`src/rtl/fifo_uart_tx_pkg.sv`:
```
// Shared types and configuration helpers for the FIFO-fed UART transmitter.
package fifo_uart_pkg;

  typedef enum logic [2:0] {
    IDLE,
    FETCH,
    LOAD,
    START,
    DATA,
    PARITY,
    STOP
  } state_t;

  localparam int unsigned MIN_CLKS_PER_BIT = 2;

  function automatic int unsigned FRAME_BITS(input int unsigned width,
                                             input int unsigned parity_en,
                                             input int unsigned stop_bits);
    return 1 + width + parity_en + stop_bits;
  endfunction

  function automatic bit cfg_ok(input int unsigned clks_per_bit,
                                input int unsigned stop_bits);
    return (clks_per_bit >= MIN_CLKS_PER_BIT) && (stop_bits == 1 || stop_bits == 2);
  endfunction

endpackage

```
`src/rtl/fifo_uart_tx_if.sv`:
```
// FIFO read-port bundle between syncfifo (slave) and its drain stage (master).
interface fifo_uart_tx_if #(
  parameter int unsigned WIDTH = 8
);
  logic             fifo_empty;
  logic [WIDTH-1:0] fifo_rdata;
  logic             fifo_rd_en;

  modport master (input fifo_empty, input fifo_rdata, output fifo_rd_en);
  modport slave  (output fifo_empty, output fifo_rdata, input fifo_rd_en);
endinterface

```
`src/rtl/fifo_uart_tx_baud.sv`:
```
// Bit-period divider: counts 0..CLKS_PER_BIT-1 and ticks on the terminal count.
module baud_counter #(
  parameter int unsigned CLKS_PER_BIT = 16
) (
  input  logic clk,
  input  logic rst,
  input  logic clear,
  output logic bit_tick
);
  localparam int unsigned CW = $clog2(CLKS_PER_BIT);

  logic [CW-1:0] cnt;

  assign bit_tick = (cnt == CW'(CLKS_PER_BIT - 1));

  always_ff @(posedge clk) begin
    if (rst || clear || bit_tick) begin
      cnt <= '0;
    end else begin
      cnt <= cnt + 1'b1;
    end
  end
endmodule

```
`src/rtl/fifo_uart_tx.sv`:
```
// Drains a synchronous FIFO one byte at a time and serializes each byte as a
// UART frame: start, WIDTH data bits LSB-first, optional even parity, stop bit(s).
module fifo_uart_tx
  import fifo_uart_pkg::*;
#(
  parameter int unsigned WIDTH        = 8,
  parameter int unsigned CLKS_PER_BIT = 16,
  parameter int unsigned PARITY_EN    = 0,
  parameter int unsigned STOP_BITS    = 1
) (
  input  logic                  clk,
  input  logic                  rst,
  input  logic                  enable,
  fifo_uart_tx_if.master        fifo,
  output logic                  tx,
  output logic                  busy,
  output logic                  frame_done,
  output logic [15:0]           byte_count
);
  localparam int unsigned BCW = $clog2(FRAME_BITS(WIDTH, PARITY_EN, STOP_BITS));

  if (!cfg_ok(CLKS_PER_BIT, STOP_BITS)) begin : g_cfg_err
    $error("fifo_uart_tx: CLKS_PER_BIT must be >= 2 and STOP_BITS 1 or 2");
  end

  state_t           state, state_next;
  logic [BCW-1:0]   bit_cnt;
  logic [WIDTH-1:0] shift;
  logic             parity;
  logic             bit_tick;
  logic             state_chg;
  logic             last_stop;

  // Both counters restart on every state entry so each state times itself.
  assign state_chg = (state_next != state);

  baud_counter #(.CLKS_PER_BIT(CLKS_PER_BIT)) u_baud (
    .clk      (clk),
    .rst      (rst),
    .clear    (state_chg),
    .bit_tick (bit_tick)
  );

  always_ff @(posedge clk) begin
    if (rst) begin
      state      <= IDLE;
      bit_cnt    <= '0;
      shift      <= '0;
      parity     <= 1'b0;
      frame_done <= 1'b0;
      byte_count <= '0;
    end else begin
      state      <= state_next;
      frame_done <= last_stop;
      if (last_stop) begin
        byte_count <= byte_count + 16'd1;
      end
      if (state_chg) begin
        bit_cnt <= '0;
      end else if (bit_tick) begin
        bit_cnt <= bit_cnt + 1'b1;
      end
      if (state == LOAD) begin
        shift  <= fifo.fifo_rdata;
        parity <= ^fifo.fifo_rdata;
      end else if (state == DATA && bit_tick) begin
        shift <= shift >> 1;
      end
    end
  end

  always_comb begin
    state_next = state;
    last_stop  = 1'b0;
    unique case (state)
      IDLE:   if (enable && !fifo.fifo_empty) state_next = FETCH;
      FETCH:  state_next = LOAD;
      LOAD:   state_next = START;
      START:  if (bit_tick) state_next = DATA;
      DATA:   if (bit_tick && bit_cnt == BCW'(WIDTH - 1))
                state_next = (PARITY_EN != 0) ? PARITY : STOP;
      PARITY: if (bit_tick) state_next = STOP;
      STOP:   if (bit_tick && bit_cnt == BCW'(STOP_BITS - 1)) begin
                state_next = IDLE;
                last_stop  = 1'b1;
              end
      default: state_next = IDLE;
    endcase
  end

  // All handshake outputs decode straight from the state register.
  always_comb begin
    tx = 1'b1;
    unique case (state)
      START:   tx = 1'b0;
      DATA:    tx = shift[0];
      PARITY:  tx = parity;
      default: tx = 1'b1;
    endcase
  end

  assign fifo.fifo_rd_en = (state == FETCH);
  assign busy            = (state != IDLE);
endmodule

```
`src/flat_wrapper.sv`:
```
// flat-port wrapper written by rule: the top's interface ports become plain ports
module fifo_uart_tx_flat import fifo_uart_pkg::*;
#(
  parameter int unsigned WIDTH        = 8,
  parameter int unsigned CLKS_PER_BIT = 16,
  parameter int unsigned PARITY_EN    = 0,
  parameter int unsigned STOP_BITS    = 1
)
  (clk, rst, enable, tx, busy, frame_done, byte_count, fifo_fifo_empty, fifo_fifo_rdata, fifo_fifo_rd_en);
  fifo_uart_tx_if #(.WIDTH(WIDTH)) fifo_i ();
  input  logic clk;
  input  logic rst;
  input  logic enable;
  output logic tx;
  output logic busy;
  output logic frame_done;
  output logic [15:0] byte_count;
  input wire logic [$bits(fifo_i.fifo_empty)-1:0] fifo_fifo_empty;
  input wire logic [$bits(fifo_i.fifo_rdata)-1:0] fifo_fifo_rdata;
  output wire logic [$bits(fifo_i.fifo_rd_en)-1:0] fifo_fifo_rd_en;
  assign fifo_i.fifo_empty = fifo_fifo_empty;
  assign fifo_i.fifo_rdata = fifo_fifo_rdata;
  assign fifo_fifo_rd_en = fifo_i.fifo_rd_en;
  fifo_uart_tx #(.WIDTH(WIDTH), .CLKS_PER_BIT(CLKS_PER_BIT), .PARITY_EN(PARITY_EN), .STOP_BITS(STOP_BITS)) u_core (.clk(clk), .rst(rst), .enable(enable), .fifo(fifo_i), .tx(tx), .busy(busy), .frame_done(frame_done), .byte_count(byte_count));
endmodule
```
`config.mk`:
```
export PLATFORM = asap7
export DESIGN_NAME = fifo_uart_tx_flat
export DESIGN_NICKNAME = d
export VERILOG_FILES = /design/src/rtl/fifo_uart_tx_pkg.sv /design/src/rtl/fifo_uart_tx_if.sv /design/src/rtl/fifo_uart_tx_baud.sv /design/src/rtl/fifo_uart_tx.sv /design/src/flat_wrapper.sv
export SDC_FILE = /design/constraint.sdc
export NUM_CORES = 1
export LEC_CHECK = 0
export BUFFER_PORTS_ARGS = -buffer_cell BUFx4_ASAP7_75t_R
export CAP_MARGIN = 20
export CORE_MARGIN = 2
export CORE_UTILIZATION = 57
export CORNER = TC
export DETAILED_ROUTE_END_ITERATION = 10
export PLACE_DENSITY_LB_ADDON = 0.25
export SYNTH_ARGS = -nofsm -noshare
export SYNTH_HDL_FRONTEND = slang
export SYNTH_SLANG_ARGS = --single-unit
```
`constraint.sdc`:
```
# times in ps, capacitances in fF
create_clock -name clk -period 360 [get_ports clk]
set_clock_uncertainty 15 [all_clocks]
set_input_delay 108 -clock clk [delete_from_list [all_inputs] [get_ports clk]]
set_output_delay 108 -clock clk [all_outputs]
set_load 2 [all_outputs]
```
# Word-level counts from Yosys, hierarchy flattened
# Index checks and enable logic that the tools add are counted.
# totals
reg_bits,37
out_inout_bits,20
word_cells,43
# op_classes
n_addsub,3
n_eq_ne,9
muxes,11
n_reduce_logical,13
# ops
operator,n
$pmux W3 S7,1
$add A16 B1 Y16 const B,1
$mux W8,2
$mux W3,5
$eq A3 B3 Y1 const B,3
$add A4 B1 Y4 const B,2
$reduce_xor A8 Y1,1
$eq A3 B2 Y1 const B,2
$eq A4 B3 Y1 const B,1
$eq A4 B4 Y1 const B,1
$logic_and A1 B1 Y1,4
$logic_not A4 Y1,1
$eq A3 B1 Y1 const B,1
$logic_not A3 Y1,1
$ne A3 B3 Y1,1
$pmux W1 S3,1
$reduce_bool A3 Y1,1
$logic_or A1 B1 Y1,2
$mux W1,2
$reduce_bool A2 Y1,1
$reduce_or A2 Y1,1
$logic_not A1 Y1,1

# Logic depth before layout (Yosys ltp)
# Gate-level depths: netlist (run 1).
# depth
depth_word,7
ltp_mapped,7
ltp_nobuf,5

# Modules after synthesis
# Synthesis (run 1) repeated with hierarchy kept, for this count alone.
# hier_totals
cells_unflattened,231
hier_area_um2,30.341
# modules_own_cells
module,instances,cells_each,area_each_um2,seq_area_each_um2
fifo_uart_tx,1,213,27.556,9.623
baud_counter,1,18,2.785,1.166

# Least setup slack after synthesis (run 1)
# No wires, ideal clock.
# synth_path
kind,register to register
startpoint,register u_core.u_baud.cnt[0]
endpoint,register u_core.byte_count[4]
setup_time_ps,20.2
arrival_ps,284.7
t_required_ps,324.8
path_slack_ps,40.1
stages_incl_launch_ff,7
n_path_buf,1
period_less_slack_ps,319.9
path_cell_list,DFFHQNx1 > OR5x1 > OR5x1 > BUFx6f > OR5x1 > NAND2x1 > AND3x2
# synth_between
elab_chain_cells,4
# synth_lines
element,line_no,rtl
start: declaration,fifo_uart_tx_baud.sv:12,logic [CW-1:0] cnt;
start signal: assignment,fifo_uart_tx_baud.sv:20,cnt <= cnt + 1'b1;
$eq A4 B4 Y1,fifo_uart_tx_baud.sv:14,assign bit_tick = (cnt == CW'(CLKS_PER_BIT - 1));
$logic_and A1 B1 Y1,fifo_uart_tx.sv:83,STOP: if (bit_tick && bit_cnt == BCW'(STOP_BITS - 1)) begin
$mux W1,fifo_uart_tx.sv:83,
$mux W1,fifo_uart_tx.sv:75,unique case (state)
end signal: assignment,fifo_uart_tx.sv:56,byte_count <= byte_count + 16'd1;
end: declaration,fifo_uart_tx.sv:18,output logic [15:0] byte_count
# Every way passes these cells.
# A chain may end at the register's enable or synchronous reset.

# Final worst setup path (run 1)
# layout_path
startpoint,register u_core.state[1]
endpoint,output tx
# layout_between
elab_chain_cells,2
word_cells_on_any_way,4
cone_classes,eq/ne: 3; mux: 1
# layout_lines
element,line_no,rtl
start: declaration,fifo_uart_tx.sv:26,"state_t state, state_next;"
start signal: assignment,fifo_uart_tx.sv:53,state <= state_next;
$eq A3 B3 Y1 / $eq A3 B2 Y1 (equally long branches),fifo_uart_tx.sv:94,unique case (state)
$pmux W1 S3 (*),fifo_uart_tx.sv:94,
end: declaration,flat_wrapper.sv:14,output logic tx;
# Every way passes the cells marked *; elsewhere a longest branch is shown, timed or not.

==> impl_metrics.json, run 1 <==
{
  "run_status": "completed",
  "clockBufferDepth": 2,
  "hp-class": "flip-flop to flip-flop",
  "max-vdd-ir-drop_uv": 2200,
  "ys_seq_area_frac": 0.3749,
  "initial_core_util": 0.6074,
  "period_minus_slack_ps": 347.6,
  "grt_pass1_wl_um": 811,
  "htree_levels": 2,
  "fmax_mhz": 2877,
  "wirelength_m2_um": 189,
  "cts_made_buffers": 5,
  "synthToLayoutAreaGrowth_pct": 19.40,
  "netlist_top_cells_area": "DFFHQNx1 37%, XNOR2x2 7.8%, AND2x2 7.6%",
  "r2r_cells": 5,
  "yosysTopAreaCell": "DFFHQNx1",
  "fin_util": 0.7252,
  "path_class": "flip-flop to output port",
  "wl_per_cell_um": 1.573,
  "required_ps": 237,
  "cp-startpoint": "u_core.state[1]",
  "firstDrtPassIters": 2,
  "coreArea_um2": 47.39,
  "portBuffers": 31,
  "totalWireLength_um": 486,
  "yosysWarnings": 1,
  "worstPathArrival_ps": 225,
  "m3_length_um": 229,
  "fin_nets": 270,
  "r2r_end": "u_core.byte_count[4]",
  "slew_violations": 0,
  "synth_cell_types": 29,
  "cts-root-buf": "BUFx2",
  "hpwl_um": 367.3,
  "pre_cts_ws_ps": 26.08,
  "synth_area_um2": 28.78,
  "final_layout_size_suffix_gt1_frac": 0.4208,
  "syn_avg_cell_area_um2": 0.1296,
  "synth-seq-cells": 37,
  "timing.final.crit_share": 0.9655,
  "die_area_um2": 123.3,
  "setup_violations": 0,
  "grt_pass1_vias": 1857,
  "startpoint_type": "flip-flop",
  "gp_congestion": 0.5469,
  "p_leak_nw": 34.54,
  "clk_latency_ps": 54,
  "reg2reg_from": "u_core.u_baud.cnt[0]",
  "slew-limit-headroom": 0.5478,
  "rsz0062_at_grt": "false",
  "synth.most_common_cell": "DFFHQNx1",
  "via_count": 2010,
  "dieWidth_um": 11.11,
  "powerDensity_nw_per_um2": 7469,
  "p_total_w": 0.0002567,
  "ant_nets": 0,
  "end_kind": "output port",
  "grt_overflow": 0,
  "rows": 25,
  "top_level_ports": 32,
  "grt_max_degree": 24,
  "cts_sinks": 37,
  "r2r_setup_slack_ps": 24,
  "drtIter0Drc": 99,
  "fin_setup_tns_ps": 0,
  "track_usage": 0.04969,
  "whs_ps": 40.65,
  "die_h_um": 11.11,
  "cts_hold_buf": 0,
  "fin_ws_ps": 12.42,
  "synth-main-ff-cell": "DFFHQNx1",
  "avgViaCountPerCell": 6.505,
  "synth_top_area_share": 0.3749,
  "postSynthCellCount": 222,
  "worstMarginPinSlew_ps": 144.7,
  "endpoint": "tx",
  "drc": 0,
  "maxCapViolations": 0,
  "hold_violations": 0,
  "ys_async_sr_fraction": 0,
  "crit_fanout": 12,
  "route.m4.wl_um": 51,
  "cts_tree": "done",
  "num_antenna_cells": 0,
  "syn_nets": 234,
  "clk_pin_slew_ps": 35,
  "synthTopCellsByCount": "37 x DFFHQNx1, 25 x AND2x2, 25 x INVx1"
}
power by group:
group | internal (W) | switching, W
combinational | 0.0000217 | 0.0000161
sequential | 0.000125 | 0.00000280
clock | 0.0000478 | 0.0000429
total | 0.000195 | 0.0000617
flip-flops by register name (all words and copies together), names as in the netlist:
name	flops
u_core.bit_cnt	4
u_core.byte_count	16
u_core.frame_done	1
u_core.parity	1
u_core.shift	8
u_core.state	3
u_core.u_baud.cnt	4
layer usage:
layer,up-vias,global-route usage,part of all wire
M4,24,0.02674,0.10
M7,-,0,0
M5,0,0.01542,0.033
M6,0,0,0
M1,818,-,-
M2,1058,0.1056,0.39
M3,110,0.09436,0.47
how the worst min path moves through the flow:
stage | from | endpoint | depth (start not counted)
after floorplan | u_core.byte_count[12] | u_core.byte_count[12] | 1
after global placement | u_core.byte_count[12] | u_core.byte_count[12] | 1
after detailed placement | u_core.byte_count[12] | u_core.byte_count[12] | 1
after CTS | u_core.byte_count[12] | u_core.byte_count[12] | 1
after global routing | u_core.byte_count[12] | u_core.byte_count[12] | 1
final | u_core.byte_count[12] | u_core.byte_count[12] | 1
cells in the final DEF, fill, tap and decap left out:
cell type  synthesis  final
OR5x1              6      6
AND4x1             1      1
BUFx2              7      5
AOI21x1            3      3
BUFx24             0      1
OR2x2              2      2
XNOR2x2           14     14
AND3x2             1      1
AO22x1             1      1
INVx2              1      3
NOR2x1             7      7
NAND2x1           14     14
NAND3x1            1      1
AND5x1             1      1
OR4x1             11     11
OAI21x1            6      6
BUFx6f             1      1
BUFx4f             1      3
OA211x2            2      2
AND2x2            25     25
BUFx4              0     30
XOR2x2             3      3
XNOR2x1            1      1
INVx1             25     23
OR3x1             12     12
DFFHQNx1          37     37
INVx3              0      1
AND3x1            16     16
BUFx3              1      6
AO21x1             3      3
OA21x2            12     12
AOI211x1           7      7
per-stage QoR:
step	cells	area (um2)
final	309	34.37
after global routing	309	34.37
after CTS	309	34.32
after detailed placement	298	33.04
after global placement	298	33.04
after floorplan	222	28.78
logic make-up after synthesis:
family	after synthesis	synth area share
DFF	37	0.3749
buffers and inverters	36	0.06991
xor gates and xnor gates	18	0.1008
and+or+nand+nor	97	0.3110
AOI/OAI and AO/OA	34	0.1434
area by class of cell:
class | instances | area, um2
repair buffers | 39 | 3.966
well taps | 50 | 1.458
clock buffers | 7 | 0.9185
clock inverters | 1 | 0.07290
flip-flops and latches | 37 | 10.79
multi-input cells | 149 | 15.98
inverters | 26 | 1.181
fillers | 249 | 13.02
timing repair:
| action | in CTS | in global routing |
|---|---|---|
| setup buffers | 3 | 0 |
| hold endpoints to repair | 0 | 0 |
| gates resized for setup | 1 | 3 |
| setup endpoints to repair | 1 | 1 |
| pin swaps | 0 | 2 |
critical path, stage by stage (launching register included):
cell and delay, ps:
DFFHQNx1 62, BUFx4f 32, INVx2 15, AND3x1 27
NOR2x1 14, BUFx4f 20
(Power assumes the default switching activity.)
==> run 2, diff against run 1 <==
--- a/config.mk
+++ b/config.mk
@@ -7,8 +7,10 @@
 export LEC_CHECK = 0
 export BUFFER_PORTS_ARGS = -buffer_cell BUFx4_ASAP7_75t_R
 export CAP_MARGIN = 20
+export CELL_PAD_IN_SITES_DETAIL_PLACEMENT = 1
+export CELL_PAD_IN_SITES_GLOBAL_PLACEMENT = 1
 export CORE_MARGIN = 2
-export CORE_UTILIZATION = 57
+export CORE_UTILIZATION = 45
 export CORNER = TC
 export DETAILED_ROUTE_END_ITERATION = 10
 export PLACE_DENSITY_LB_ADDON = 0.25
==> run 2 against run 1 <==
  * Design area increased by 0.93%
  * Hold slack improved by 1.5 ps
  * Core utilization decreased by 17 points
  * Largest power group unchanged
==> impl_metrics.json, run 2 (synthesis gave the netlist of run 1 again) <==
{
  "hold_violations": 0,
  "synthToLayoutAreaGrowth_pct": 20.52,
  "clockPowerShare": 0.350,
  "clk_latency_ps": 54,
  "largest_register": "u_core.byte_count",
  "ant_nets": 0,
  "hpwl_um": 413,
  "timing.final.crit_share": 0.9854,
  "cts-root-buf": "BUFx2",
  "period_minus_slack_ps": 354.7,
  "p_seq_frac": 0.501,
  "cts_made_buffers": 5,
  "p_leak_nw": 34.73,
  "p_switching_w": 0.00006145,
  "fin_util": 0.5581,
  "wl_per_cell_um": 1.689,
  "drtIter0Drc": 49,
  "max-vdd-ir-drop_uv": 1516,
  "htree_levels": 2,
  "regArea_um2": 10.80,
  "portBuffers": 31,
  "grt_overflow": 0,
  "startpoint_type": "flip-flop",
  "die_h_um": 12.00,
  "final_layout_size_suffix_gt1_frac": 0.4269,
  "run_status": "completed",
  "grt_max_degree": 25,
  "end_kind": "output port",
  "cts_tree": "done",
  "rows": 29,
  "slew_violations": 0,
  "worstPathArrival_ps": 232,
  "initial_core_util": 0.4631,
  "clk_pin_slew_ps": 35,
  "dieWidth_um": 12.00,
  "largest_reg_flops": 16,
  "multi_input_area_um2": 15.98,
  "worstMarginPinSlew_ps": 144.3,
  "via_count": 1964,
  "grt_pass1_wl_um": 911,
  "drc": 0,
  "cts_sinks": 37,
  "slew-limit-headroom": 0.5490,
  "final_common_cell": "DFFHQNx1",
  "coreArea_um2": 62.15,
  "maxCapViolations": 0,
  "p_sw_frac": 0.2395,
  "grt_pass1_vias": 1923,
  "final_cell_mix": "36 x DFFHQNx1, 30 x BUFx4, 25 x AND2x2, 23 x INVx1, 16 x AND3x1",
  "top_regs": "u_core.byte_count (16), u_core.shift (8)",
  "fin_ws_ps": 5.257,
  "crit_fanout": 4,
  "fin_nets": 271,
  "clockBufferDepth": 2,
  "wirelength_m2_um": 239,
  "route.m4.wl_um": 38,
  "instances_no_fill": 318,
  "post-route-cell-area_um2": 34.69,
  "gp_congestion": 0.5427,
  "required_ps": 237,
  "rsz0062_at_grt": "true",
  "die_area_um2": 143.9,
  "fill_cells": 448,
  "avgViaCountPerCell": 6.176,
  "powerDensity_nw_per_um2": 7398,
  "setup_violations": 0,
  "top_level_ports": 32,
  "track_usage": 0.04716,
  "pre_cts_ws_ps": 25.94,
  "totalWireLength_um": 537,
  "hp-class": "flip-flop to flip-flop",
  "power_frac_comb": 0.149,
  "firstDrtPassIters": 3,
  "path_class": "flip-flop to output port",
  "m3_length_um": 243,
  "cts_hold_buf": 0,
  "placed_area_um2": 33.30,
  "num_antenna_cells": 0,
  "fmax_mhz": 2819,
  "dp_cells": 307,
  "p_int_w": 0.0001951
}
[run 2: cell count changes in the layout (fill, tap and decap cells not counted), sizes merged]
cell / before / now
BUF: 46 / 47
[run 2: cell type report]
class	count	share of cell area
Inverter	26	0.03447
Tap cell	58	0.04876
Clock buffer	7	0.02648
Multi-Input combinational cell	149	0.4607
Timing Repair Buffer	40	0.1160
Sequential cell	37	0.3115
Clock inverter	1	0.002102
[run 2: what timing repair did]
action | CTS | global route
setup endpoints to repair | 1 | 2
gates resized for setup | 5 | 2
setup buffers | 4 | 0
pin swaps | 0 | 2
[run 2: worst max-delay path, stage by stage, from the launching register on]
cell	delay, ps
DFFHQNx1	73
AND2x2	29
AO21x1	16
AND3x1	27
NOR2x1	13
BUFx4f	20
[run 2: through the flow]
step           hold WS (ps)  TNS [ps]  power (W)
6_report              42.10         0  0.0002566
5_1_grt               45.04    -5.600  0.0002640
4_1_cts               43.42         0  0.0002588
3_5_place_dp          42.93         0  0.0001705
3_3_place_gp          42.30         0  0.0001704
2_1_floorplan         39.50         0  0.0001631
[run 2: routing by layer]
metal / vias to the layer above / global-route usage / share of wire
M1: 821 / - / -
M2: 1055 / 0.1070 / 0.45
M3: 73 / 0.08888 / 0.45
M4: 15 / 0.01835 / 0.071
M5: 0 / 0.01496 / 0.026
M6: 0 / 0 / 0
M7: - / 0 / 0
[run 2: worst paths after layout]
check                                      startpoint                    end  cells after the start  slack [ps]
worst max-delay path                  u_core.state[0]                     tx                      5           5
worst min-delay path            u_core.byte_count[12]  u_core.byte_count[12]                      1          42
worst max register to register   u_core.u_baud.cnt[0]   u_core.byte_count[4]                      5          24
worst min register to register  u_core.byte_count[12]  u_core.byte_count[12]                      1          42
[run 2: power groups by stage]
stage	combinational [W]	sequential, W	clock [W]
after floorplan	0.0000297	0.000133	0
after global placement	0.0000364	0.000134	0
after detailed placement	0.0000365	0.000134	0
after CTS	0.0000388	0.000128	0.0000916
after global routing	0.0000401	0.000129	0.0000953
final	0.0000383	0.000128	0.0000899
==> run 3, diff against run 2 <==
==> constraint.sdc (replaced) <==
# times in ps, capacitances in fF
create_clock -name clk -period 360 [get_ports clk]
set_clock_uncertainty 15 [all_clocks]
set_input_delay 36 -clock clk [delete_from_list [all_inputs] [get_ports clk]]
set_output_delay 36 -clock clk [all_outputs]
set_load 2 [all_outputs]
==> run 3 against run 2 <==
  * Critical path type is now flip-flop to flip-flop
  * Register-to-register slack barely moved
  * Die area did not move
  * First-iteration DRC count fell by 33%
  * Core utilization fell by 0.75 points
  * Highest routed layer unchanged
  * Global-route usage barely moved
==> impl_metrics.json, run 3 (synthesis gave the netlist of run 1 again) <==
{
  "synthToLayoutAreaGrowth_pct": 18.90,
  "cts_hold_buf": 4,
  "powerDensity_nw_per_um2": 6901,
  "hp-class": "input port to flip-flop",
  "worstPathArrival_ps": 365,
  "largest_register": "u_core.byte_count",
  "dieWidth_um": 12.00,
  "coreArea_um2": 62.15,
  "die_h_um": 12.00,
  "fin_util": 0.5506,
  "rows": 29,
  "period_minus_slack_ps": 335.5,
  "timing.final.crit_share": 0.9319,
  "p_leak_nw": 33.52,
  "p_switching_w": 0.00006128,
  "clk_pin_slew_ps": 39,
  "portBuffers": 31,
  "wl_per_cell_um": 1.714,
  "dp_cells": 306,
  "slew-limit-headroom": 0.7041,
  "max-vdd-ir-drop_uv": 1323,
  "largest_reg_flops": 16,
  "drtIter0Drc": 33,
  "avgViaCountPerCell": 6.164,
  "path_class": "flip-flop to flip-flop",
  "grt_pass1_vias": 1876,
  "end_kind": "flip-flop",
  "fmax_mhz": 2981,
  "cts_tree": "done",
  "p_seq_frac": 0.543,
  "ant_nets": 0,
  "fill_cells": 442,
  "top_level_ports": 32,
  "grt_pass1_wl_um": 904,
  "run_status": "completed",
  "clk_latency_ps": 55,
  "hpwl_um": 422.6,
  "top_regs": "u_core.byte_count (16), u_core.shift (8)",
  "htree_levels": 2,
  "worstMarginPinSlew_ps": 94.68,
  "via_count": 1960,
  "p_int_w": 0.0001748,
  "die_area_um2": 143.9,
  "clockBufferDepth": 2,
  "post_cts_resized": 0,
  "cts_made_buffers": 5,
  "gp_congestion": 0.5489,
  "cts_setup_buffers": 0,
  "initial_core_util": 0.4631,
  "maxCapViolations": 0,
  "p_sw_frac": 0.2595,
  "min_path_cells": 4,
  "slew_violations": 0,
  "instances_no_fill": 318,
  "r2r_cells": 5,
  "firstDrtPassIters": 2,
  "track_usage": 0.04717,
  "crit_fanout": 8,
  "rsz0062_at_grt": "false",
  "grt_max_degree": 19,
  "num_antenna_cells": 0,
  "fin_nets": 271,
  "cts_sinks": 37,
  "final_layout_size_suffix_gt1_frac": 0.4154,
  "grt_overflow": 0,
  "hold_violations": 0,
  "final_common_cell": "DFFHQNx1",
  "setup_violations": 0,
  "required_ps": 389,
  "drc": 0,
  "startpoint_type": "flip-flop",
  "p_total_w": 0.0002362,
  "final_cell_mix": "37 x DFFHQNx1, 31 x BUFx4, 25 x INVx1, 25 x AND2x2, 16 x AND3x1",
  "fin_setup_tns_ps": 0,
  "clockPowerShare": 0.297,
  "totalWireLength_um": 545,
  "power_frac_comb": 0.160,
  "cts-root-buf": "BUFx2"
}
==> run 3: cell count changes in the layout (fill, tap and decap cells not counted), sizes merged <==
cell / before / now
INV: 27 / 28
BUF: 47 / 46
==> run 3: final cells by class <==
type | count | area, um2 | area share
clock inverter | 2 | 0.1458 | 0.004261
clock buffer | 6 | 0.5686 | 0.01662
inverter | 26 | 1.152 | 0.03366
timing repair buffer | 40 | 3.893 | 0.1138
multi-input combinational | 149 | 15.98 | 0.4670
tap | 58 | 1.691 | 0.04942
sequential | 37 | 10.79 | 0.3153
==> run 3: power groups by stage <==
stage                     registers [W]   logic, W  clock network (W)
after floorplan                0.000133  0.0000297                  0
final                          0.000128  0.0000378          0.0000702
after global routing           0.000128  0.0000398          0.0000756
after detailed placement       0.000134  0.0000373                  0
after global placement         0.000134  0.0000370                  0
after CTS                      0.000128  0.0000382          0.0000719
==> run 3: worst paths after layout <==
kind	start	to	slack [ps]
max reg2reg	u_core.u_baud.cnt[0]	u_core.byte_count[4]	24
min	fifo_fifo_rdata[7]	u_core.shift[7]	11
min reg2reg	u_core.byte_count[12]	u_core.byte_count[12]	42
max	u_core.u_baud.cnt[0]	u_core.byte_count[4]	24
==> run 3: routing by layer <==
metal,vias up,GRT usage,routed length (um)
M4,14,0.02078,43
M2,1051,0.1019,228
M1,820,-,-
M3,75,0.09115,259
M5,0,0.01552,14
M6,0,0,0
M7,-,0,0
==> run 3: through the flow <==
| step | setup slack [ps] | area [um2] | hold WS (ps) |
|---|---|---|---|
| after global placement | 29.09 | 33.21 | 42.25 |
| after detailed placement | 23.46 | 33.21 | 44.01 |
| after floorplan | 40.14 | 28.78 | 31.00 |
| after CTS | 23.13 | 34.22 | 8.267 |
| after global routing | 13.69 | 34.22 | 6.211 |
| final | 24.50 | 34.22 | 10.77 |
==> run 3: worst max-delay path, stage by stage, from the launching register on <==
cell and delay [ps]:
DFFHQNx1 75, OR5x1 59, OR5x1 74, OR5x1 60, NAND2x1 14, AND3x2 29
